This design was run with a modified .lib file in place of the original IHP SG13G2 PDK's. Gate delays, capacitances and power were changed (see the excerpt below), so these are not the results of the original IHP SG13G2. The PDK's .lef, .gds and wire RC files are unchanged.

$ cat config.mk
export PLATFORM = ihp-sg13g2
export DESIGN_NAME = mul_unsigned_seq
export DESIGN_NICKNAME = d
export VERILOG_FILES = /design/src/rtl/mul_unsigned_pkg.sv /design/src/rtl/mul_unsigned_pp_row.sv /design/src/rtl/mul_unsigned_seq.sv
export SDC_FILE = /design/constraint.sdc
export NUM_CORES = 1
export LEC_CHECK = 0
export BUFFER_PORTS_ARGS = -buffer_cell sg13g2_buf_4
export CAP_MARGIN = 25
export CORE_UTILIZATION = 45
export DETAILED_ROUTE_END_ITERATION = 7
export LIB_FILES = /design/modified/sg13g2_stdcell_typ_1p20V_25C.lib
export SYNTH_ARGS = -nofsm -noshare
export SYNTH_HDL_FRONTEND = slang
export SYNTH_SLANG_ARGS = --single-unit
$ cat constraint.sdc
create_clock -name clk -period 1.4 [get_ports clk]
set_input_delay 0.21 -clock clk [delete_from_list [all_inputs] [get_ports clk]]
set_output_delay 0.21 -clock clk [all_outputs]
set_load 0.05 [all_outputs]
$ cat src/rtl/mul_unsigned_pkg.sv
// Shared types and constants for the mul_unsigned family.
// Holds the controller state encoding, the legal operand-width range and the
// counter-width helper used by the sequential multiplier.
package mul_unsigned_pkg;

  // Controller states; the encoding is fixed so other blocks can decode it.
  typedef enum logic [1:0] {
    ST_IDLE = 2'd0,
    ST_BUSY = 2'd1,
    ST_DONE = 2'd2
  } mul_state_t;

  // Legal range of the operand width parameter.
  localparam int WIDTH_MIN = 2;
  localparam int WIDTH_MAX = 32;

  // The step counter must be able to represent values 0..WIDTH.
  function automatic int cnt_width(input int width);
    return $clog2(width + 1);
  endfunction

endpackage

$ cat src/rtl/mul_unsigned_pp_row.sv
// Partial-product row generator: gates the multiplicand with one multiplier bit.
// Purely combinational; the controller instantiates it once and feeds it the
// current (shifted) multiplicand and the current multiplier LSB.
module mul_unsigned_pp_row #(
  parameter int WIDTH = 4
) (
  input  logic [WIDTH-1:0] a,
  input  logic             sel,
  output logic [WIDTH-1:0] row
);

  // One AND gate per bit of the row.
  generate
    for (genvar gi = 0; gi < WIDTH; gi++) begin : g_row_bit
      assign row[gi] = a[gi] & sel;
    end
  endgenerate

endmodule

$ cat src/rtl/mul_unsigned_seq.sv
// Sequential shift-add unsigned multiplier with valid/ready on both sides.
// One partial-product row is accumulated per clock; the product appears on z
// with out_valid a fixed WIDTH cycles after the operand pair is accepted.
// Optional feature macro: MUL_SEQ_SKIP_ZERO_EN -- when defined, the BUSY phase
// ends early once the remaining multiplier bits are all zero, so latency becomes
// max(1, msb_index(b)+1) cycles.
module mul_unsigned_seq
  import mul_unsigned_pkg::*;
#(
  parameter int WIDTH = 4
) (
  input  logic               clk,
  input  logic               rst_n,
  input  logic               in_valid,
  output logic               in_ready,
  input  logic [WIDTH-1:0]   a,
  input  logic [WIDTH-1:0]   b,
  output logic               out_valid,
  input  logic               out_ready,
  output logic [2*WIDTH-1:0] z,
  output logic               busy
);

  localparam int PW    = 2 * WIDTH;
  localparam int CNT_W = cnt_width(WIDTH);
  localparam logic [CNT_W-1:0] CNT_LAST = CNT_W'(WIDTH - 1);
  localparam logic [CNT_W-1:0] CNT_ONE  = CNT_W'(1);

  mul_state_t       state_reg, state_next;
  logic [PW-1:0]    mcand_reg, mcand_next;
  logic [PW-1:0]    acc_reg, acc_next;
  logic [PW-1:0]    z_reg, z_next;
  logic [WIDTH-1:0] mplier_reg, mplier_next;
  logic [CNT_W-1:0] cnt_reg, cnt_next;
  logic [PW-1:0]    row;
  logic [PW-1:0]    acc_sum;
  logic             accept;
  logic             zero_exit;
  logic             finish;

  // Row for this step: shifted multiplicand gated by the current multiplier LSB.
  mul_unsigned_pp_row #(
    .WIDTH(PW)
  ) u_pp_row (
    .a   (mcand_reg),
    .sel (mplier_reg[0]),
    .row (row)
  );

  assign acc_sum = acc_reg + row;

`ifdef MUL_SEQ_SKIP_ZERO_EN
  // Post-shift multiplier is zero when every bit above the LSB is clear, so
  // no further rows can contribute and the product is already final.
  assign zero_exit = (mplier_reg[WIDTH-1:1] == '0);
`else
  assign zero_exit = 1'b0;
`endif

  assign accept = in_valid && in_ready;
  assign finish = (state_reg == ST_BUSY) && ((cnt_reg == CNT_LAST) || zero_exit);

  // Next state and handshake outputs, all decoded from the registered state.
  always_comb begin
    state_next = state_reg;
    in_ready   = 1'b0;
    out_valid  = 1'b0;
    busy       = 1'b1;
    case (state_reg)
      ST_IDLE: begin
        in_ready = 1'b1;
        busy     = 1'b0;
        if (in_valid) begin
          state_next = ST_BUSY;
        end
      end
      ST_BUSY: begin
        if (finish) begin
          state_next = ST_DONE;
        end
      end
      ST_DONE: begin
        out_valid = 1'b1;
        if (out_ready) begin
          state_next = ST_IDLE;
        end
      end
      default: begin
        state_next = ST_IDLE;
        busy       = 1'b0;
      end
    endcase
  end

  // Datapath next values: load on accept, shift-add while busy, capture z on finish.
  always_comb begin
    mcand_next  = mcand_reg;
    mplier_next = mplier_reg;
    acc_next    = acc_reg;
    cnt_next    = cnt_reg;
    z_next      = z_reg;
    if (accept) begin
      mcand_next  = {{WIDTH{1'b0}}, a};
      mplier_next = b;
      acc_next    = '0;
      cnt_next    = '0;
    end else if (state_reg == ST_BUSY) begin
      acc_next    = acc_sum;
      mcand_next  = mcand_reg << 1;
      mplier_next = mplier_reg >> 1;
      cnt_next    = cnt_reg + CNT_ONE;
      if (finish) begin
        z_next = acc_sum;
      end
    end
  end

  // State and datapath registers; reset drops any in-flight operation.
  always_ff @(posedge clk or negedge rst_n) begin
    if (!rst_n) begin
      state_reg  <= ST_IDLE;
      mcand_reg  <= '0;
      mplier_reg <= '0;
      acc_reg    <= '0;
      cnt_reg    <= '0;
      z_reg      <= '0;
    end else begin
      state_reg  <= state_next;
      mcand_reg  <= mcand_next;
      mplier_reg <= mplier_next;
      acc_reg    <= acc_next;
      cnt_reg    <= cnt_next;
      z_reg      <= z_next;
    end
  end

  assign z = z_reg;

endmodule
$ cat ihp-sg13g2_excerpts/config.mk
# From ihp-sg13g2/config.mk (excerpt)
# The design's config.mk overrides what is set with ?=.
export DONT_USE_CELLS += \
sg13g2_lgcp_1 \
sg13g2_sighold \
sg13g2_slgcp_1 \
sg13g2_dfrbp_2
export IO_PLACER_V ?= Metal2
export IO_PLACER_H ?= Metal3
export CORE_MARGIN ?= 17.5
export PLACE_DENSITY ?= 0.65
export MIN_ROUTING_LAYER    ?= Metal2
export MAX_ROUTING_LAYER    ?= Metal5
$ cat ihp-sg13g2_excerpts/tech.lef
# From ihp-sg13g2/lef/sg13g2_tech.lef (excerpt)
LAYER Metal2
  TYPE ROUTING ;
  DIRECTION VERTICAL ;
  PITCH 0.48 ;
  WIDTH 0.20 ;
END Metal2
LAYER Metal3
  TYPE ROUTING ;
  DIRECTION HORIZONTAL ;
  PITCH 0.42 ;
  WIDTH 0.20 ;
END Metal3
LAYER Metal4
  TYPE ROUTING ;
  DIRECTION VERTICAL ;
  PITCH 0.48 ;
  WIDTH 0.20 ;
END Metal4
LAYER Metal5
  TYPE ROUTING ;
  DIRECTION HORIZONTAL ;
  PITCH 0.42 ;
  WIDTH 0.20 ;
END Metal5
# From ihp-sg13g2/lef/sg13g2_stdcell.lef (excerpt)
SITE CoreSite
  CLASS CORE ;
  SIZE 0.48 BY 3.78 ;
END CoreSite
$ cat ihp-sg13g2_excerpts/setRC.tcl
# From ihp-sg13g2/setRC.tcl (excerpt)
# kohm/um and pF/um, for estimates until the routed wires are extracted.
set_layer_rc -layer Metal2 -resistance 2.53519E-03 -capacitance 1.69121E-04
set_layer_rc -layer Metal3 -resistance 1.54329E-03 -capacitance 1.82832E-04
set_layer_rc -layer Metal4 -resistance 6.31424E-04 -capacitance 1.66454E-04
set_layer_rc -layer Metal5 -resistance 6.84051E-04 -capacitance 8.57431E-05
set_wire_rc -signal -resistance 2.07259E-03 -capacitance 1.73072E-04
set_wire_rc -clock -resistance 2.48603E-03 -capacitance 1.44812E-04
$ cat ihp-sg13g2_excerpts/modified/cells.lib
/* Modified .lib (not the original IHP SG13G2 values) */
/* An excerpt, not the whole library; the values are the modified ones that the flow read. Cells:
   for some kinds of gate, the type with the most instances after synthesis of run 1. Some cells of
   the worst setup path after layout of run 1 are included. Some of that path's arcs have their
   delay table, with only the index points near the path's slews and loads. Where several tables fit
   an arc's edges, the slowest sets its delay; tables that set no delay on this path are left out.
   The other tables are samples, cut to their first index points. Everything else is left out. */
/* /design/modified/sg13g2_stdcell_typ_1p20V_25C.lib (modified) */
library (sg13g2_stdcell_typ_1p20V_25C) {
  delay_model : table_lookup;
  capacitive_load_unit (1,pf);
  leakage_power_unit : "1pW";
  time_unit : "1ns";
  voltage_unit : "1V";
  input_threshold_pct_fall : 50;
  input_threshold_pct_rise : 50;
  nom_voltage : 1.2;
  output_threshold_pct_fall : 50;
  output_threshold_pct_rise : 50;
  slew_lower_threshold_pct_fall : 20;
  slew_lower_threshold_pct_rise : 20;
  slew_upper_threshold_pct_fall : 80;
  slew_upper_threshold_pct_rise : 80;
  power_lut_template (POWER_7x7ds1) {
    variable_1 : input_transition_time;
    variable_2 : total_output_net_capacitance;
  }
  lu_table_template (TIMING_DELAY_7x7ds1) {
    variable_1 : input_net_transition;
    variable_2 : total_output_net_capacitance;
  }
  power_lut_template (passive_POWER_7x1ds1) {
    variable_1 : input_transition_time;
  }
  cell (sg13g2_a221oi_1) {
    area : 14.5152;
    pin (Y) {
      direction : "output";
      function : "!((A1*A2)+(B1*B2)+C1)";
      timing () {
        related_pin : "A1";
        timing_sense : negative_unate;
        timing_type : combinational;
        when : "(A2 * B1 * !B2 * !C1)";
        cell_rise (TIMING_DELAY_7x7ds1) {
          index_1 ("0.0186, 0.0966");
          index_2 ("0.001, 0.0234");
          values ( \
            "0.10679, 0.30735", \
            "0.135137, 0.3378" \
          );
        }
      }
    }
    pin (A1) {
      direction : "input";
      capacitance : 0.00261056;
    }
    pin (A2) {
      direction : "input";
      capacitance : 0.00264217;
    }
    pin (B1) {
      direction : "input";
      capacitance : 0.00257359;
    }
    pin (B2) {
      direction : "input";
      capacitance : 0.00265812;
    }
    pin (C1) {
      direction : "input";
      capacitance : 0.00251319;
    }
  }
  cell (sg13g2_a22oi_1) {
    area : 10.8486;
    cell_leakage_power : 109.703;
    pin (Y) {
      direction : "output";
      function : "!((A1*A2)+(B1*B2))";
    }
    pin (A1) {
      direction : "input";
      capacitance : 0.00273118;
    }
    pin (A2) {
      direction : "input";
      capacitance : 0.00272421;
    }
    pin (B1) {
      direction : "input";
      capacitance : 0.00267333;
    }
    pin (B2) {
      direction : "input";
      capacitance : 0.00265354;
    }
  }
  cell (sg13g2_and2_1) {
    area : 9.072;
    cell_leakage_power : 155.499;
    pin (X) {
      direction : "output";
      function : "(A*B)";
    }
    pin (A) {
      direction : "input";
      capacitance : 0.00239001;
    }
    pin (B) {
      direction : "input";
      capacitance : 0.00238395;
    }
  }
  cell (sg13g2_and4_1) {
    area : 14.5152;
    pin (X) {
      direction : "output";
      function : "(A*B*C*D)";
      timing () {
        related_pin : "A";
        timing_sense : positive_unate;
        timing_type : combinational;
        cell_rise (TIMING_DELAY_7x7ds1) {
          index_1 ("0.0186, 0.0966");
          index_2 ("0.001, 0.0234");
          values ( \
            "0.100129, 0.173052", \
            "0.126597, 0.200123" \
          );
        }
      }
    }
    pin (A) {
      direction : "input";
      capacitance : 0.00222758;
    }
    pin (B) {
      direction : "input";
      capacitance : 0.00234604;
    }
    pin (C) {
      direction : "input";
      capacitance : 0.00234172;
    }
    pin (D) {
      direction : "input";
      capacitance : 0.0023492;
    }
  }
  cell (sg13g2_buf_1) {
    area : 7.2576;
    cell_leakage_power : 122.452;
    pin (X) {
      direction : "output";
      function : "A";
    }
    pin (A) {
      direction : "input";
      capacitance : 0.00221812;
    }
  }
  cell (sg13g2_buf_2) {
    area : 9.072;
    pin (X) {
      direction : "output";
      function : "A";
      timing () {
        related_pin : "A";
        timing_sense : positive_unate;
        timing_type : combinational;
        cell_rise (TIMING_DELAY_7x7ds1) {
          index_1 ("0.0966, 0.174");
          index_2 ("0.001, 0.0468, 0.078");
          values ( \
            "0.116886, 0.205904, 0.26055", \
            "0.147166, 0.238036, 0.292766" \
          );
        }
      }
    }
    pin (A) {
      direction : "input";
      capacitance : 0.00256687;
    }
  }
  cell (sg13g2_dfrbpq_1) {
    area : 48.9888;
    cell_leakage_power : 357.361;
    pin (Q) {
      direction : "output";
      function : "IQ";
    }
    pin (CLK) {
      direction : "input";
      capacitance : 0.00315744;
      internal_power () {
        rise_power (passive_POWER_7x1ds1) {
          index_1 ("0.0186, 0.0966, 0.174");
          values ( \
            "0.00894791, 0.00863501, 0.00865639" \
          );
        }
      }
    }
    pin (D) {
      direction : "input";
      capacitance : 0.00161837;
    }
    pin (RESET_B) {
      direction : "input";
      capacitance : 0.00579879;
    }
    ff (IQ,IQN) {
      clear : "RESET_B'";
      clocked_on : "CLK";
      next_state : "D";
    }
  }
  cell (sg13g2_dfrbpq_2) {
    area : 50.8032;
    pin (Q) {
      direction : "output";
      function : "IQ";
      timing () {
        related_pin : "CLK";
        timing_sense : non_unate;
        timing_type : rising_edge;
        cell_rise (TIMING_DELAY_7x7ds1) {
          index_1 ("0.0186, 0.0966, 0.174");
          index_2 ("0.001, 0.0468");
          values ( \
            "0.214373, 0.306234", \
            "0.262436, 0.354285", \
            "0.295315, 0.387144" \
          );
        }
      }
    }
    pin (CLK) {
      direction : "input";
      capacitance : 0.00316813;
    }
    pin (D) {
      direction : "input";
      capacitance : 0.00162254;
    }
    pin (RESET_B) {
      direction : "input";
      capacitance : 0.00584902;
    }
    ff (IQ,IQN) {
      clear : "RESET_B'";
      clocked_on : "CLK";
      next_state : "D";
    }
  }
  cell (sg13g2_inv_1) {
    area : 5.4432;
    cell_leakage_power : 64.2633;
    pin (Y) {
      direction : "output";
      function : "!(A)";
      timing () {
        related_pin : "A";
        timing_sense : negative_unate;
        timing_type : combinational;
        cell_rise (TIMING_DELAY_7x7ds1) {
          index_1 ("0.0186, 0.0966");
          index_2 ("0.001, 0.0234");
          values ( \
            "0.0252946, 0.104423", \
            "0.0489951, 0.156676" \
          );
        }
      }
    }
    pin (A) {
      direction : "input";
      capacitance : 0.00243733;
    }
  }
  cell (sg13g2_mux2_1) {
    area : 18.144;
    cell_leakage_power : 315.314;
    pin (X) {
      direction : "output";
      function : "(!S*A0)+(S*A1)";
      timing () {
        related_pin : "S";
        timing_sense : negative_unate;
        timing_type : combinational;
        when : "(A0 * !A1)";
        cell_fall (TIMING_DELAY_7x7ds1) {
          index_1 ("0.0186, 0.0966");
          index_2 ("0.001, 0.0234, 0.039");
          values ( \
            "0.126132, 0.186262, 0.219138", \
            "0.156513, 0.216577, 0.249564" \
          );
        }
      }
    }
    pin (A0) {
      direction : "input";
      capacitance : 0.00330885;
    }
    pin (A1) {
      direction : "input";
      capacitance : 0.00343269;
    }
    pin (S) {
      direction : "input";
      capacitance : 0.00600987;
    }
  }
  cell (sg13g2_nand2_1) {
    area : 7.2576;
    cell_leakage_power : 60.9342;
    pin (Y) {
      direction : "output";
      function : "!(A*B)";
      internal_power () {
        related_pin : "B";
        rise_power (POWER_7x7ds1) {
          index_1 ("0.0186, 0.0966, 0.174");
          index_2 ("0.001, 0.0234, 0.039");
          values ( \
            "0.00147698, 0.00158869, 0.00157", \
            "0.00136147, 0.00148561, 0.00148955", \
            "0.00144956, 0.00143892, 0.00146702" \
          );
        }
      }
    }
    pin (A) {
      direction : "input";
      capacitance : 0.00300137;
    }
    pin (B) {
      direction : "input";
      capacitance : 0.00309724;
    }
  }
  cell (sg13g2_nand2_2) {
    area : 10.8864;
    pin (Y) {
      direction : "output";
      function : "!(A*B)";
      timing () {
        related_pin : "A";
        timing_sense : negative_unate;
        timing_type : combinational;
        cell_fall (TIMING_DELAY_7x7ds1) {
          index_1 ("0.0186, 0.0966");
          index_2 ("0.001, 0.0468, 0.078");
          values ( \
            "0.032478, 0.15033, 0.228132", \
            "0.0569371, 0.198765, 0.277513" \
          );
        }
      }
    }
    pin (A) {
      direction : "input";
      capacitance : 0.00581528;
    }
    pin (B) {
      direction : "input";
      capacitance : 0.00594166;
    }
  }
  cell (sg13g2_nor2_1) {
    area : 7.2576;
    cell_leakage_power : 76.2896;
    pin (Y) {
      direction : "output";
      function : "!(A+B)";
      timing () {
        related_pin : "A";
        timing_sense : negative_unate;
        timing_type : combinational;
        cell_rise (TIMING_DELAY_7x7ds1) {
          index_1 ("0.0186, 0.0966");
          index_2 ("0.001, 0.0234");
          values ( \
            "0.0474011, 0.195396", \
            "0.07414, 0.230565" \
          );
        }
      }
    }
    pin (A) {
      direction : "input";
      capacitance : 0.00270621;
    }
    pin (B) {
      direction : "input";
      capacitance : 0.00259796;
    }
  }
  cell (sg13g2_o21ai_1) {
    area : 9.072;
    cell_leakage_power : 125.374;
    pin (Y) {
      direction : "output";
      function : "!((A1+A2)*B1)";
      timing () {
        related_pin : "B1";
        timing_sense : negative_unate;
        timing_type : combinational;
        when : "(!A1 * A2)";
        cell_rise (TIMING_DELAY_7x7ds1) {
          index_1 ("0.0186, 0.0966");
          index_2 ("0.001, 0.0234");
          values ( \
            "0.0207069, 0.0820518", \
            "0.0394937, 0.116332" \
          );
        }
      }
      internal_power () {
        related_pin : "B1";
        rise_power (POWER_7x7ds1) {
          index_1 ("0.0186, 0.0966, 0.174");
          index_2 ("0.001, 0.0234");
          values ( \
            "0.0012946, 0.00168719", \
            "0.00117737, 0.00150676", \
            "0.00129071, 0.00139619" \
          );
        }
      }
    }
    pin (A1) {
      direction : "input";
      capacitance : 0.00313554;
    }
    pin (A2) {
      direction : "input";
      capacitance : 0.00310676;
    }
    pin (B1) {
      direction : "input";
      capacitance : 0.00298496;
    }
  }
  cell (sg13g2_or2_2) {
    area : 10.8864;
    cell_leakage_power : 221.917;
    pin (X) {
      direction : "output";
      function : "(A+B)";
      timing () {
        related_pin : "A";
        timing_sense : positive_unate;
        timing_type : combinational;
        cell_rise (TIMING_DELAY_7x7ds1) {
          index_1 ("0.0186, 0.0966, 0.174");
          index_2 ("0.001, 0.0468, 0.078");
          values ( \
            "0.0492673, 0.102258, 0.134562", \
            "0.0800103, 0.13357, 0.165861", \
            "0.101011, 0.156157, 0.188395" \
          );
        }
      }
    }
    pin (A) {
      direction : "input";
      capacitance : 0.00311923;
    }
    pin (B) {
      direction : "input";
      capacitance : 0.00290021;
    }
  }
  cell (sg13g2_xnor2_1) {
    area : 14.5152;
    cell_leakage_power : 165.552;
    pin (Y) {
      direction : "output";
      function : "!(A^B)";
      timing () {
        related_pin : "A";
        timing_sense : non_unate;
        timing_type : combinational;
        cell_rise (TIMING_DELAY_7x7ds1) {
          index_1 ("0.0186, 0.0966, 0.174");
          index_2 ("0.001, 0.0234");
          values ( \
            "0.0369893, 0.126762", \
            "0.0557177, 0.148636", \
            "0.0673521, 0.16753" \
          );
        }
      }
    }
    pin (A) {
      direction : "input";
      capacitance : 0.00545314;
    }
    pin (B) {
      direction : "input";
      capacitance : 0.00493566;
    }
  }
}
# results with the modified .lib
== Word-level counts from Yosys, hierarchy flattened ==
Index checks and enable logic that the tools add are counted.
Operators by class
  add/subtract/negate cells: 2
  eq/ne operators: 6
  reductions and logical operators: 7
  bitwise gates (word level): 9
  multiplexer cells: 15
Operators with widths (count)
  2-to-1 mux 8 bit: 4
  adder 8 bit: 1
  bitwise AND 1 bit: 8
  2-to-1 mux 4 bit: 2
  2-to-1 mux 2 bit: 3
  2-to-1 mux 3 bit: 2
  != test 2 bit (second input constant): 3
  case mux 2 bit (3 select lines): 1
  AND reduction 3 bit: 2
  adder 3 x 1 -> 3 bit (second input constant): 1
  == test 3 x 2 -> 1 bit (second input constant): 1
  2-to-1 mux 1 bit: 3
  == test 2 x 1 -> 1 bit (second input constant): 1
  == test 2 bit (second input constant): 1
  logical AND 1 bit: 2
  logical NOT 2 bit: 1
  nonzero test 2 bit: 1
  OR reduction 2 bit: 1
  inverter 1 bit: 1
Storage, ports and cells
  register bits: 33
  input bits: 12
  word-level logic and storage cells: 45

== Longest topological paths before layout ==
Gate-level depths: netlist of run 1.
  depth after elaboration: 5
  mapped depth: 8

== Hierarchy ==
From an unflattened synthesis of run 1, not the netlist that was laid out.
Unflattened totals
  cell total of the unflattened synthesis: 223
  area total of the unflattened synthesis: 3401.2 um2
By module, submodules not included
  mul_unsigned_seq: times used 1, area an instance 3328.6 um2, cells each 215, sequential area each 1616.6 um2
  mul_unsigned_pp_row: times used 1, area an instance 72.6 um2, cells each 8, sequential area each 0.0 um2

== Worst setup path after synthesis of run 1 ==
OpenSTA, ideal clock, no wires.
  path type: register to register
  start point: reg mplier_reg[0]
  end point: reg acc_reg[7]
  arrival time: 1.176 ns
  period minus slack after synthesis: 1.328 ns
  slack: 0.072 ns
  stages on the path, launching flop included: 9
  cells stage by stage: dfrbpq_1 -> inv_4 -> a221oi_1 -> buf_2 -> and4_1 -> nor4_1 -> o21ai_1 -> mux2_1 -> a21o_1
Between the ends
  longest elaborated chain between the ends: 4
  elaborated cells between the ends (all ways): 11
  those cells by class: add/sub: 1; mux: 2; bitwise: 8
RTL lines
  start, declared: line mul_unsigned_seq.sv:33  | logic [WIDTH-1:0] mplier_reg, mplier_next;
  start signal, assigned: line mul_unsigned_seq.sv:130  | mplier_reg <= mplier_next;
  bitwise AND 1 bit: line mul_unsigned_pp_row.sv:15  | assign row[gi] = a[gi] & sel;
  adder 8 bit (*): line mul_unsigned_seq.sv:50  | assign acc_sum = acc_reg + row;
  2-to-1 mux 8 bit (*): line mul_unsigned_seq.sv:107  | end else if (state_reg == ST_BUSY) begin
  2-to-1 mux 8 bit (*): line mul_unsigned_seq.sv:102  | if (accept) begin
  end signal, assigned: line mul_unsigned_seq.sv:131  | acc_reg <= acc_next;
  end, declared: line mul_unsigned_seq.sv:31  | logic [PW-1:0] acc_reg, acc_next;
Every way passes the cells marked *; elsewhere a longest branch is shown, timed or not. The select of a mux whose other input is x is not followed.
A chain may end at the register's enable or synchronous reset.

== Worst setup path after layout of run 1 ==
  start point: reg acc_reg[4]
  end point: reg acc_reg[7]
Between the ends
  longest elaborated chain between the ends: 3
RTL lines (line)
  adder 8 bit: mul_unsigned_seq.sv:50
  2-to-1 mux 8 bit: mul_unsigned_seq.sv:107
  2-to-1 mux 8 bit: mul_unsigned_seq.sv:102
Every way passes these cells. The select of a mux whose other input is x is not followed.

== Use of the excerpt's cells after synthesis of run 1 ==
Instances and area
  nand2_1: count 37, area of all instances 268.5 um2
  o21ai_1: count 35, area of all instances 317.5 um2
  dfrbpq_1: count 33, area of all instances 1616.6 um2
  inv_1: count 20, area of all instances 108.9 um2
  a22oi_1: count 17, area of all instances 184.4 um2
  nor2_1: count 12, area of all instances 87.1 um2
  xnor2_1: count 9, area of all instances 130.6 um2
  and2_1: count 7, area of all instances 63.5 um2
  buf_1: count 6, area of all instances 43.5 um2
  a221oi_1: count 5, area of all instances 72.6 um2
  mux2_1: count 3, area of all instances 54.4 um2
  and4_1: count 2, area of all instances 29.0 um2
  nand2_2: count 2, area of all instances 21.8 um2
  or2_2: count 2, area of all instances 21.8 um2
  buf_2: count 2, area of all instances 18.1 um2
  other types (14): count 55, area of all instances 640.5 um2
  total: count 247, area of all instances 3679.0 um2

== Cell delays on the worst setup path of the routed design of run 1 ==
Extracted parasitics: loads include the wires, and delays are computed at the effective capacitance, not at the whole load.
Launch
  path type: register to register
  launch clock arrival: 0.2974 ns
Arcs
  dfrbpq_2: pins CLK to Q, transitions rise to rise, wire delay to the input 0.0000 ns, input transition 0.0601 ns, fanout 5, load 0.0236 pF, cell delay 0.2852 ns, arrival at the output 0.5826 ns
  nand2_2: pins A to Y, transitions rise to fall, wire delay to the input 0.0003 ns, input transition 0.0764 ns, fanout 1, load 0.0038 pF, cell delay 0.0590 ns, arrival at the output 0.6419 ns
  a221oi_1: pins A1 to Y, transitions fall to rise, wire delay to the input 0.0000 ns, input transition 0.0405 ns, fanout 1, load 0.0033 pF, cell delay 0.1355 ns, arrival at the output 0.7774 ns
  buf_2: pins A to X, transitions rise to rise, wire delay to the input 0.0000 ns, input transition 0.1117 ns, fanout 8, load 0.0407 pF, cell delay 0.2000 ns, arrival at the output 0.9774 ns
  buf_1: pins A to X, transitions rise to rise, wire delay to the input 0.0003 ns, input transition 0.1158 ns, fanout 1, load 0.0040 pF, cell delay 0.1212 ns, arrival at the output 1.0990 ns
  and4_1: pins A to X, transitions rise to rise, wire delay to the input 0.0000 ns, input transition 0.0370 ns, fanout 1, load 0.0060 pF, cell delay 0.1226 ns, arrival at the output 1.2216 ns
  a221oi_1: pins C1 to Y, transitions rise to fall, wire delay to the input 0.0001 ns, input transition 0.0430 ns, fanout 1, load 0.0050 pF, cell delay 0.0434 ns, arrival at the output 1.2650 ns
  o21ai_1: pins B1 to Y, transitions fall to rise, wire delay to the input 0.0000 ns, input transition 0.0945 ns, fanout 1, load 0.0084 pF, cell delay 0.0642 ns, arrival at the output 1.3293 ns
  mux2_1: pins S to X, transitions rise to fall, wire delay to the input 0.0001 ns, input transition 0.0955 ns, fanout 1, load 0.0032 pF, cell delay 0.1619 ns, arrival at the output 1.4912 ns
  a21o_1: pins B1 to X, transitions fall to fall, wire delay to the input 0.0000 ns, input transition 0.0327 ns, fanout 1, load 0.0034 pF, cell delay 0.1030 ns, arrival at the output 1.5943 ns
End of the path
  arrival time: 1.5943 ns
  required time: 1.5622 ns
  slack: -0.0321 ns

# results with the modified .lib
==> out/results.tsv, run 1 <==
stage	metric	value	unit
placement	io_buffer_count	22	
power_and_ir_drop	peakVddDrop	0.00657	V
clock_tree	cts_max_level	3	
die	core-area	7800	um2
logic_synthesis	yosysSeqAreaShare	0.439	
detailed_routing	drt-total-wl	6970	um
global_route	grt_max_degree	9	
global_route	antenna_found_initial	0	
cells_and_area	layout.nets	324	
power_and_ir_drop	leakagePower	191	nW
clock_tree	root_buffer	buf_4	
detailed_routing	drtAntennaViolNets	0	
die	die-area	15700	um2
die	rows	23	
logic_synthesis	synth_nets	259	
setup_path	end_kind	flip-flop	
timing	setup_viol	1	
clock_tree	numCtsBuffers	9	
global_route	first_global_vias	1929	
timing	hold_viol	0	
run_status	violations	negative setup slack	
detailed_routing	drtPass1Iterations	4	
logic_synthesis	synth_top_cells_by_area	dfrbpq_1, o21ai_1, nand2_1	
power_and_ir_drop	power	3.84	mW
setup_path	setup.worst_path.class	flip-flop to flip-flop	
clock_tree	clk_latency	0.30	ns
logic_synthesis	syn_inst	247	
detailed_routing	num_vias	1914	
setup_path	critPathLaunchType	flip-flop	
logic_synthesis	syn_avg_cell_area	14.9	um2
timing	fmax	698	MHz
logic_synthesis	yosysTopAreaCell	dfrbpq_1	
setup_path	cp.required	1.56	ns
timing	min_period	1.43	ns
timing	fin_setup_tns	-0.0321	ns
power_and_ir_drop	p_per_area	855	nW/um2
clock_tree	ctsHoldBuffers	0	
timing	worst_slack	-0.0321	ns
logic_synthesis	synth_seq_cells	33	
setup_path	arrival	1.59	ns
clock_tree	clk_pin_slew	0.06	ns
die	die_h	125	um
clock_tree	cts_tree	done	
cells_and_area	insertedDiodeCount	0	
global_route	grt_overflow_total	0	
die	die_w	125	um
timing	skew	0.00731	ns
die	n_tap_cell	0	
placement	dp.cells	294	
detailed_routing	metal2Wirelength	3570	um
timing	rsz0062_at_grt	yes	
logic_synthesis	synth_area	3680	um2
clock_tree	clockBufferDepth	2	
timing	tightestPinTransition	0.315	ns
cells_and_area	final_cell_mix	buf_4, o21ai_1, buf_1	
clock_tree	cts.sinks	33	
detailed_routing	drc	0	
timing	maxSlewHeadroom	0.874	
detailed_routing	wl_per_cell	22.0	um
timing	drv_fanout	0	
cells_and_area	final_layout_size_suffix_gt1_frac	0.230	
placement	post-dp-hpwl	5150	um
global_route	grt_pass1_wl	11100	um
cells_and_area	final_cells	317	
detailed_routing	dr.first_iter.drc_count	106	
cells_and_area	layout_commonest_cell	buf_4	
min_path	hold_path_class	input port to flip-flop	
cells_and_area	area_growth	22.0	%
global_route	grt_use_total	0.0628	
timing	maxSlewViolCount	0	
placement	place_congestion	0.497	
die	pin_count	23	
logic_synthesis	synth.distinct_cells	29	
logic_synthesis	synth_top_area_frac	0.439	
die	initial_core_util	0.472	
detailed_routing	vias_per_cell	6.04	
cells_and_area	fillers	437	
setup_path	path_max_fanout	8	
detailed_routing	metal3_length	3200	um
logic_synthesis	yosysWarningCount	1	
run_status	status	finished, violations left	
timing	period_share	1.02	
detailed_routing	routed-wl-metal4	202	um
run	drv_cap	0	
==> synth_stat cells <==
master    instances
nand2_1          37
o21ai_1          35
dfrbpq_1         33
inv_1            20
a22oi_1          17
nor2_1           12
a21oi_1          11
nand3_1           9
xnor2_1           9
and2_1            7
buf_1             6
a21o_1            5
a221oi_1          5
buf_8             5
nand4_1           4
nor2b_1           4
nor3_1            4
mux2_1            3
xor2_1            3
and3_1            2
and4_1            2
buf_2             2
nand2_2           2
nand2b_1          2
nand3b_1          2
nor4_1            2
or2_2             2
and4_2            1
inv_4             1
==> kinds of logic (layout without fill, tap and decap cells) <==
family                    Yosys count  in the layout  synth area share
DFF                                33             33             0.439
and+or+nand+nor                    92             92             0.217
buffers and inverters              34            104            0.0814
xor gates and xnor gates           12             12            0.0473
AOI/OAI and AO/OA                  73             73             0.201
muxes                               3              3            0.0148
==> per-stage QoR <==
stage / setup slack (ns) / utilization / hold slack (ns) / area, um2
floorplan: 0.0719 / - / 0.293 / 3680
global placement: 0.0239 / 0.526 / 0.333 / 4110
detailed placement: 0.00441 / 0.526 / 0.337 / 4110
CTS: 0.00520 / 0.557 / 0.0677 / 4350
global route: -0.145 / 0.575 / 0.0573 / 4490
finish: -0.0321 / 0.575 / 0.0788 / 4490
==> power by group <==
group	total (mW)	internal, mW	switching, mW
Clock	0.665	0.389	0.276
Combinational	1.52	0.562	0.953
Sequential	1.66	1.45	0.213
==> path summary, 6_finish.rpt <==
check                           start      endpoint  slack [ns]  cells past startpoint
max in group asynchronous       rst_n  mcand_reg[6]        0.81                      2
hold reg to reg                  z[2]          z[2]        0.35                      2
hold / removal              out_ready  state_reg[1]        0.08                      2
min in group asynchronous       rst_n          z[1]        0.17                      1
setup reg to reg           acc_reg[4]    acc_reg[7]       -0.03                      9
setup / recovery           acc_reg[4]    acc_reg[7]       -0.03                      9
==> repair_timing <==
action / CTS / global route
pin swaps: 0 / 15
endpoints found under the hold margin: 0 / 0
endpoints found under the setup margin: 3 / 16
setup buffers: 0 / 7
resized for setup: 5 / 22
==> layer usage <==
| metal | part of all wire | track usage |
|---|---|---|
| Metal2 | 0.51 | 0.151 |
| Metal5 | 0 | 0 |
| Metal4 | 0.029 | 0 |
| Metal3 | 0.46 | 0.105 |
==> worst max-delay path: stages, from the launching register on <==
cell,delay (ns)
dfrbpq_2,0.29
nand2_2,0.06
a221oi_1,0.14
buf_2,0.20
buf_1,0.12
and4_1,0.12
a221oi_1,0.04
o21ai_1,0.06
mux2_1,0.16
a21o_1,0.10
==> area by class of cell <==
| cell class | count | area [um2] | share of cell area |
|---|---|---|---|
| inverter | 21 | 122 | 0.0271 |
| multi-input combinational | 180 | 1800 | 0.401 |
| clock buffer | 16 | 232 | 0.0517 |
| sequential | 33 | 1630 | 0.364 |
| timing repair buffer | 67 | 704 | 0.157 |
(Power assumes the default switching activity.)
==> run 2, diff against run 1 <==
--- a/config.mk
+++ b/config.mk
@@ -10,6 +10,7 @@
 export CORE_UTILIZATION = 45
 export DETAILED_ROUTE_END_ITERATION = 7
 export LIB_FILES = /design/modified/sg13g2_stdcell_typ_1p20V_25C.lib
+export SKIP_LAST_GASP = 1
 export SYNTH_ARGS = -nofsm -noshare
 export SYNTH_HDL_FRONTEND = slang
 export SYNTH_SLANG_ARGS = --single-unit
# results with the modified .lib
==> run 2 against run 1 <==
Compared with the run above:
- the run still ends with negative setup slack unresolved
- clock power is essentially flat
- via count about the same
- largest cell class unchanged
- routed wire length decreased by 0.16%
- sequential power hardly changed
- power decreased by 0.15%
- final cell count stayed put
==> out/results.tsv, run 2 (same netlist as run 1, synthesis figures left out) <==
stage	metric	value	unit
setup_path	arrival	1.59	ns
setup_path	reg2reg_slack	-0.03	ns
timing	period_share	1.02	
die	die_h	125	um
cells_and_area	area_growth	21.8	%
timing	tightestPinTransition	0.315	ns
cells_and_area	insertedDiodeCount	0	
power_and_ir_drop	power_switching	1.44	mW
die	initial_core_util	0.472	
die	rows	23	
run_status	violations	negative setup slack	
die	n_tap_cell	0	
clock_tree	numCtsBuffers	9	
detailed_routing	metal2Wirelength	3560	um
power_and_ir_drop	p_clk_frac	0.173	
setup_path	r2r_end	acc_reg[7]	
placement	io_buffer_count	22	
detailed_routing	drtPass1Iterations	4	
die	die_w	125	um
power_and_ir_drop	leakagePower	191	nW
global_route	grt_max_degree	9	
setup_path	worstReg2RegStart	acc_reg[5]	
min_path	hp-start	out_ready	
timing	hold_viol	0	
timing	rsz0062_at_grt	yes	
cells_and_area	layout.nets	324	
min_path	hold_path_class	input port to flip-flop	
detailed_routing	vias_per_cell	6.04	
detailed_routing	metal3_length	3200	um
clock_tree	cts.sinks	33	
clock_tree	clk_pin_slew	0.06	ns
setup_path	end_kind	flip-flop	
timing	worst_slack	-0.0330	ns
timing	maxSlewViolCount	0	
detailed_routing	num_vias	1915	
cells_and_area	final_cells	317	
detailed_routing	drtAntennaViolNets	0	
die	die-area	15700	um2
setup_path	reg2regPathDepth	9	
min_path	hold_end	state_reg[1]	
setup_path	cp.required	1.56	ns
global_route	first_global_vias	1929	
timing	setup_viol	1	
placement	post-dp-hpwl	5150	um
power_and_ir_drop	p_comb_frac	0.394	
power_and_ir_drop	p_sw_frac	0.376	
min_path	min_path_cells	2	
placement	dp.cells	294	
timing	skew	0.00669	ns
detailed_routing	routed-wl-metal4	196	um
power_and_ir_drop	peakVddDrop	0.00655	V
detailed_routing	wl_per_cell	21.9	um
setup_path	crit_start	acc_reg[5]	
clock_tree	clockBufferDepth	2	
clock_tree	root_buffer	buf_4	
global_route	grt_overflow_total	0	
placement	place_congestion	0.497	
power_and_ir_drop	power	3.83	mW
die	core-area	7800	um2
power_and_ir_drop	p_per_area	855	nW/um2
timing	maxSlewHeadroom	0.874	
global_route	grt_use_total	0.0628	
setup_path	setup.worst_path.class	flip-flop to flip-flop	
detailed_routing	dr.first_iter.drc_count	106	
run_status	status	finished, violations left	
cells_and_area	layout_commonest_cell	buf_4	
timing	drv_fanout	0	
detailed_routing	drt-total-wl	6960	um
power_and_ir_drop	internal-power	2.39	mW
clock_tree	clk_latency	0.30	ns
detailed_routing	drc	0	
global_route	antenna_found_initial	0	
die	pin_count	23	
setup_path	path_max_fanout	8	
run	drv_cap	0	
power_and_ir_drop	power_frac_seq	0.432	
timing	fmax	698	MHz
timing	min_period	1.43	ns
cells_and_area	final_cell_mix	buf_4, o21ai_1, nand2_1, buf_1, dfrbpq_1	
clock_tree	cts_max_level	3	
clock_tree	cts_tree	done	
setup_path	critPathLaunchType	flip-flop	
global_route	grt_pass1_wl	11100	um
cells_and_area	final_layout_size_suffix_gt1_frac	0.224	
-- run 2: power groups by stage --
stage | logic (mW) | clock network (mW) | registers (mW)
after floorplan | 0.949 | 0 | 1.74
after global placement | 1.42 | 0 | 1.64
after global routing | 1.70 | 0.713 | 1.69
after CTS | 1.45 | 0.676 | 1.64
final | 1.51 | 0.664 | 1.66
after detailed placement | 1.44 | 0 | 1.65
-- run 2: what timing repair did --
action	4_1_cts	5_1_grt
hold buffers	0	0
pin swaps	0	13
setup buffers	0	7
gates resized for setup	5	20
setup endpoints to repair	3	16
-- run 2: metrics by stage --
stage	cell area (um2)	setup WS, ns	util	TNS (ns)	hold WS (ns)
finish	4480	-0.0330	0.574	-0.0330	0.0790
global route	4480	-0.145	0.574	-0.368	0.0573
CTS	4350	0.00520	0.557	0	0.0677
detailed placement	4110	0.00441	0.526	0	0.337
global placement	4110	0.0239	0.526	0	0.333
floorplan	3680	0.0719	-	0	0.293
-- run 2: layout make-up --
class                   instances  area (um2)
fillers                       438        3320
multi-input cells             180        1790
flip-flops and latches         33        1630
repair buffers                 67         704
clock buffers                  16         232
inverters                      21         122
-- run 2: worst max-delay path by stage --
stage / slack, ns / endpoint
2_1_floorplan: 0.07 / acc_reg[7]
3_3_place_gp: 0.02 / acc_reg[7]
3_5_place_dp: 0.004 / acc_reg[7]
4_1_cts: 0.005 / acc_reg[7]
5_1_grt: -0.14 / acc_reg[7]
6_report: -0.03 / acc_reg[7]
-- run 2: critical path, cell delays in order, from the launching register on --
cell      delay, ns
dfrbpq_2       0.28
nand2_2        0.07
a221oi_1       0.14
buf_2          0.20
buf_1          0.12
and4_1         0.12
a221oi_1       0.04
o21ai_1        0.06
mux2_1         0.16
a21o_1         0.10
-- run 2: per-layer routing --
layer | vias to the layer above | track usage | share of wire
Metal5 | - | 0 | 0
Metal4 | 0 | 0 | 0.028
Metal3 | 38 | 0.105 | 0.46
Metal2 | 855 | 0.151 | 0.51
Metal1 | 1022 | - | -
==> run 3, diff against run 2 <==
--- a/config.mk
+++ b/config.mk
@@ -5,10 +5,10 @@
 export SDC_FILE = /design/constraint.sdc
 export NUM_CORES = 1
 export LEC_CHECK = 0
-export BUFFER_PORTS_ARGS = -buffer_cell sg13g2_buf_4
 export CAP_MARGIN = 25
 export CORE_UTILIZATION = 45
 export DETAILED_ROUTE_END_ITERATION = 7
+export DONT_BUFFER_PORTS = 1
 export LIB_FILES = /design/modified/sg13g2_stdcell_typ_1p20V_25C.lib
 export SKIP_LAST_GASP = 1
 export SYNTH_ARGS = -nofsm -noshare
# results with the modified .lib
==> run 3 against run 2 <==
Compared with the run above:
- the run still ends with negative setup slack unresolved
- die area did not move
- sequential power increased by 8%
- critical endpoint unchanged
- final cell count down 8.5%
- design area is 7.1% lower
- fmax increased by 2.3%
- register-to-register slack better by 0.03 ns
- combinational power down 13%
- largest cell class unchanged
==> out/results.tsv, run 3 (same netlist as run 1, synthesis figures left out) <==
stage	metric	value	unit
cells_and_area	layout_commonest_cell	o21ai_1	
clock_tree	clk_latency	0.29	ns
die	die_w	125	um
clock_tree	clockBufferDepth	2	
die	die-area	15700	um2
global_route	first_global_vias	1824	
die	die_h	125	um
timing	tightestPinTransition	0.315	ns
detailed_routing	metal2Wirelength	3270	um
cells_and_area	fillers	457	
detailed_routing	drc	0	
setup_path	end_kind	flip-flop	
clock_tree	cts.sinks	33	
run	drv_cap	0	
timing	fmax	714	MHz
power_and_ir_drop	peakVddDrop	0.0132	V
placement	place_congestion	0.505	
detailed_routing	drtPass1Iterations	4	
cells_and_area	layout.nets	297	
clock_tree	cts_max_level	3	
cells_and_area	final_cells	290	
setup_path	path_max_fanout	8	
timing	skew	0.00407	ns
clock_tree	clk_pin_slew	0.05	ns
cells_and_area	seq_area	1630	um2
setup_path	reg2reg_slack	-0.0008	ns
timing	min_period	1.40	ns
timing	drv_fanout	0	
timing	maxSlewViolCount	0	
die	initial_core_util	0.472	
die	core-area	7800	um2
timing	rsz0062_at_grt	yes	
detailed_routing	vias_per_cell	6.28	
setup_path	setup.worst_path.class	flip-flop to flip-flop	
cells_and_area	utilization	0.533	
global_route	grt_use_total	0.0612	
global_route	grt_pass1_wl	10700	um
cells_and_area	final_layout_size_suffix_gt1_frac	0.166	
cells_and_area	area_growth	13.1	%
die	n_tap_cell	0	
min_path	hold_path_class	input port to async pin	
run_status	status	finished, violations left	
timing	period_share	1.00	
global_route	grt_max_degree	34	
timing	hold_viol	0	
power_and_ir_drop	p_per_area	900	nW/um2
timing	setup_viol	1	
detailed_routing	dr.first_iter.drc_count	111	
detailed_routing	metal3_length	3080	um
placement	dp.cells	268	
run_status	violations	negative setup slack	
detailed_routing	num_vias	1820	
timing	maxSlewHeadroom	0.874	
global_route	grt_overflow_total	0	
detailed_routing	routed-wl-metal4	121	um
timing	worst_slack	-0.000807	ns
global_route	antenna_found_initial	0	
cells_and_area	insertedDiodeCount	0	
clock_tree	root_buffer	buf_4	
setup_path	arrival	1.55	ns
detailed_routing	drt-total-wl	6500	um
cells_and_area	multi_input_area	1800	um2
placement	post-dp-hpwl	4840	um
cells_and_area	final_cell_mix	o21ai_1, nand2_1, buf_1	
setup_path	cp.required	1.55	ns
detailed_routing	wl_per_cell	22.4	um
clock_tree	cts_tree	done	
placement	io_buffer_count	0	
detailed_routing	drtAntennaViolNets	0	
setup_path	critPathLaunchType	flip-flop	
die	rows	23	
die	pin_count	23	
clock_tree	numCtsBuffers	9	
power_and_ir_drop	leakagePower	198	nW
-- run 3: final cells by class --
class | instances | share of cell area
inverter | 21 | 0.0288
multi-input combinational | 180 | 0.432
clock buffer | 16 | 0.0558
sequential | 33 | 0.392
timing repair buffer | 40 | 0.0915
-- run 3: per-layer routing --
metal | track usage | vias to the layer above | part of all wire
Metal1 | - | 969 | -
Metal2 | 0.143 | 821 | 0.50
Metal3 | 0.105 | 28 | 0.47
Metal4 | 0.000303 | 2 | 0.019
Metal5 | 0 | - | 0.0037
-- run 3: stage by stage --
stage	total power, mW	hold slack, ns	instance area [um2]	worst slack, ns	TNS (ns)
6_report	3.75	0.0376	4160	-0.000807	-0.000807
5_1_grt	4.03	0.00327	4160	-0.0854	-0.170
4_1_cts	3.68	0.0296	4070	-0.00203	-0.00203
3_5_place_dp	3.00	0.298	3770	-0.0450	-0.0481
3_3_place_gp	2.97	0.297	3770	-0.0231	-0.0231
2_1_floorplan	2.68	0.293	3680	0.0719	0
-- run 3: power breakdown --
| group | total, mW | internal (mW) | switching [mW] |
|---|---|---|---|
| combinational | 1.32 | 0.507 | 0.809 |
| clock | 0.640 | 0.388 | 0.252 |
| sequential | 1.79 | 1.45 | 0.342 |
-- run 3: what timing repair did --
| item | CTS | global route |
|---|---|---|
| setup buffers | 2 | 4 |
| resized for setup | 5 | 18 |
| pin swaps | 1 | 7 |
| endpoints found under the hold margin | 1 | 0 |
| setup endpoints to repair | 8 | 20 |
| hold buffers | 1 | 0 |
-- run 3: worst paths after layout --
path | cells past startpoint | endpoint | startpoint
min reg2reg | 2 | mplier_reg[3] | mplier_reg[3]
max | 9 | acc_reg[7] | acc_reg[5]
max reg2reg | 9 | acc_reg[7] | acc_reg[5]
min in group clk | 2 | mplier_reg[2] | b[2]
max in group asynchronous | 0 | z[3] | rst_n
min | 0 | mcand_reg[1] | rst_n
-- run 3: critical path, stage by stage, from the launching register on --
cell      delay, ns
dfrbpq_2       0.28
nand2_2        0.07
a221oi_1       0.14
buf_2          0.18
buf_1          0.12
and4_1         0.12
a221oi_1       0.04
o21ai_1        0.06
mux2_1         0.16
a21o_1         0.11
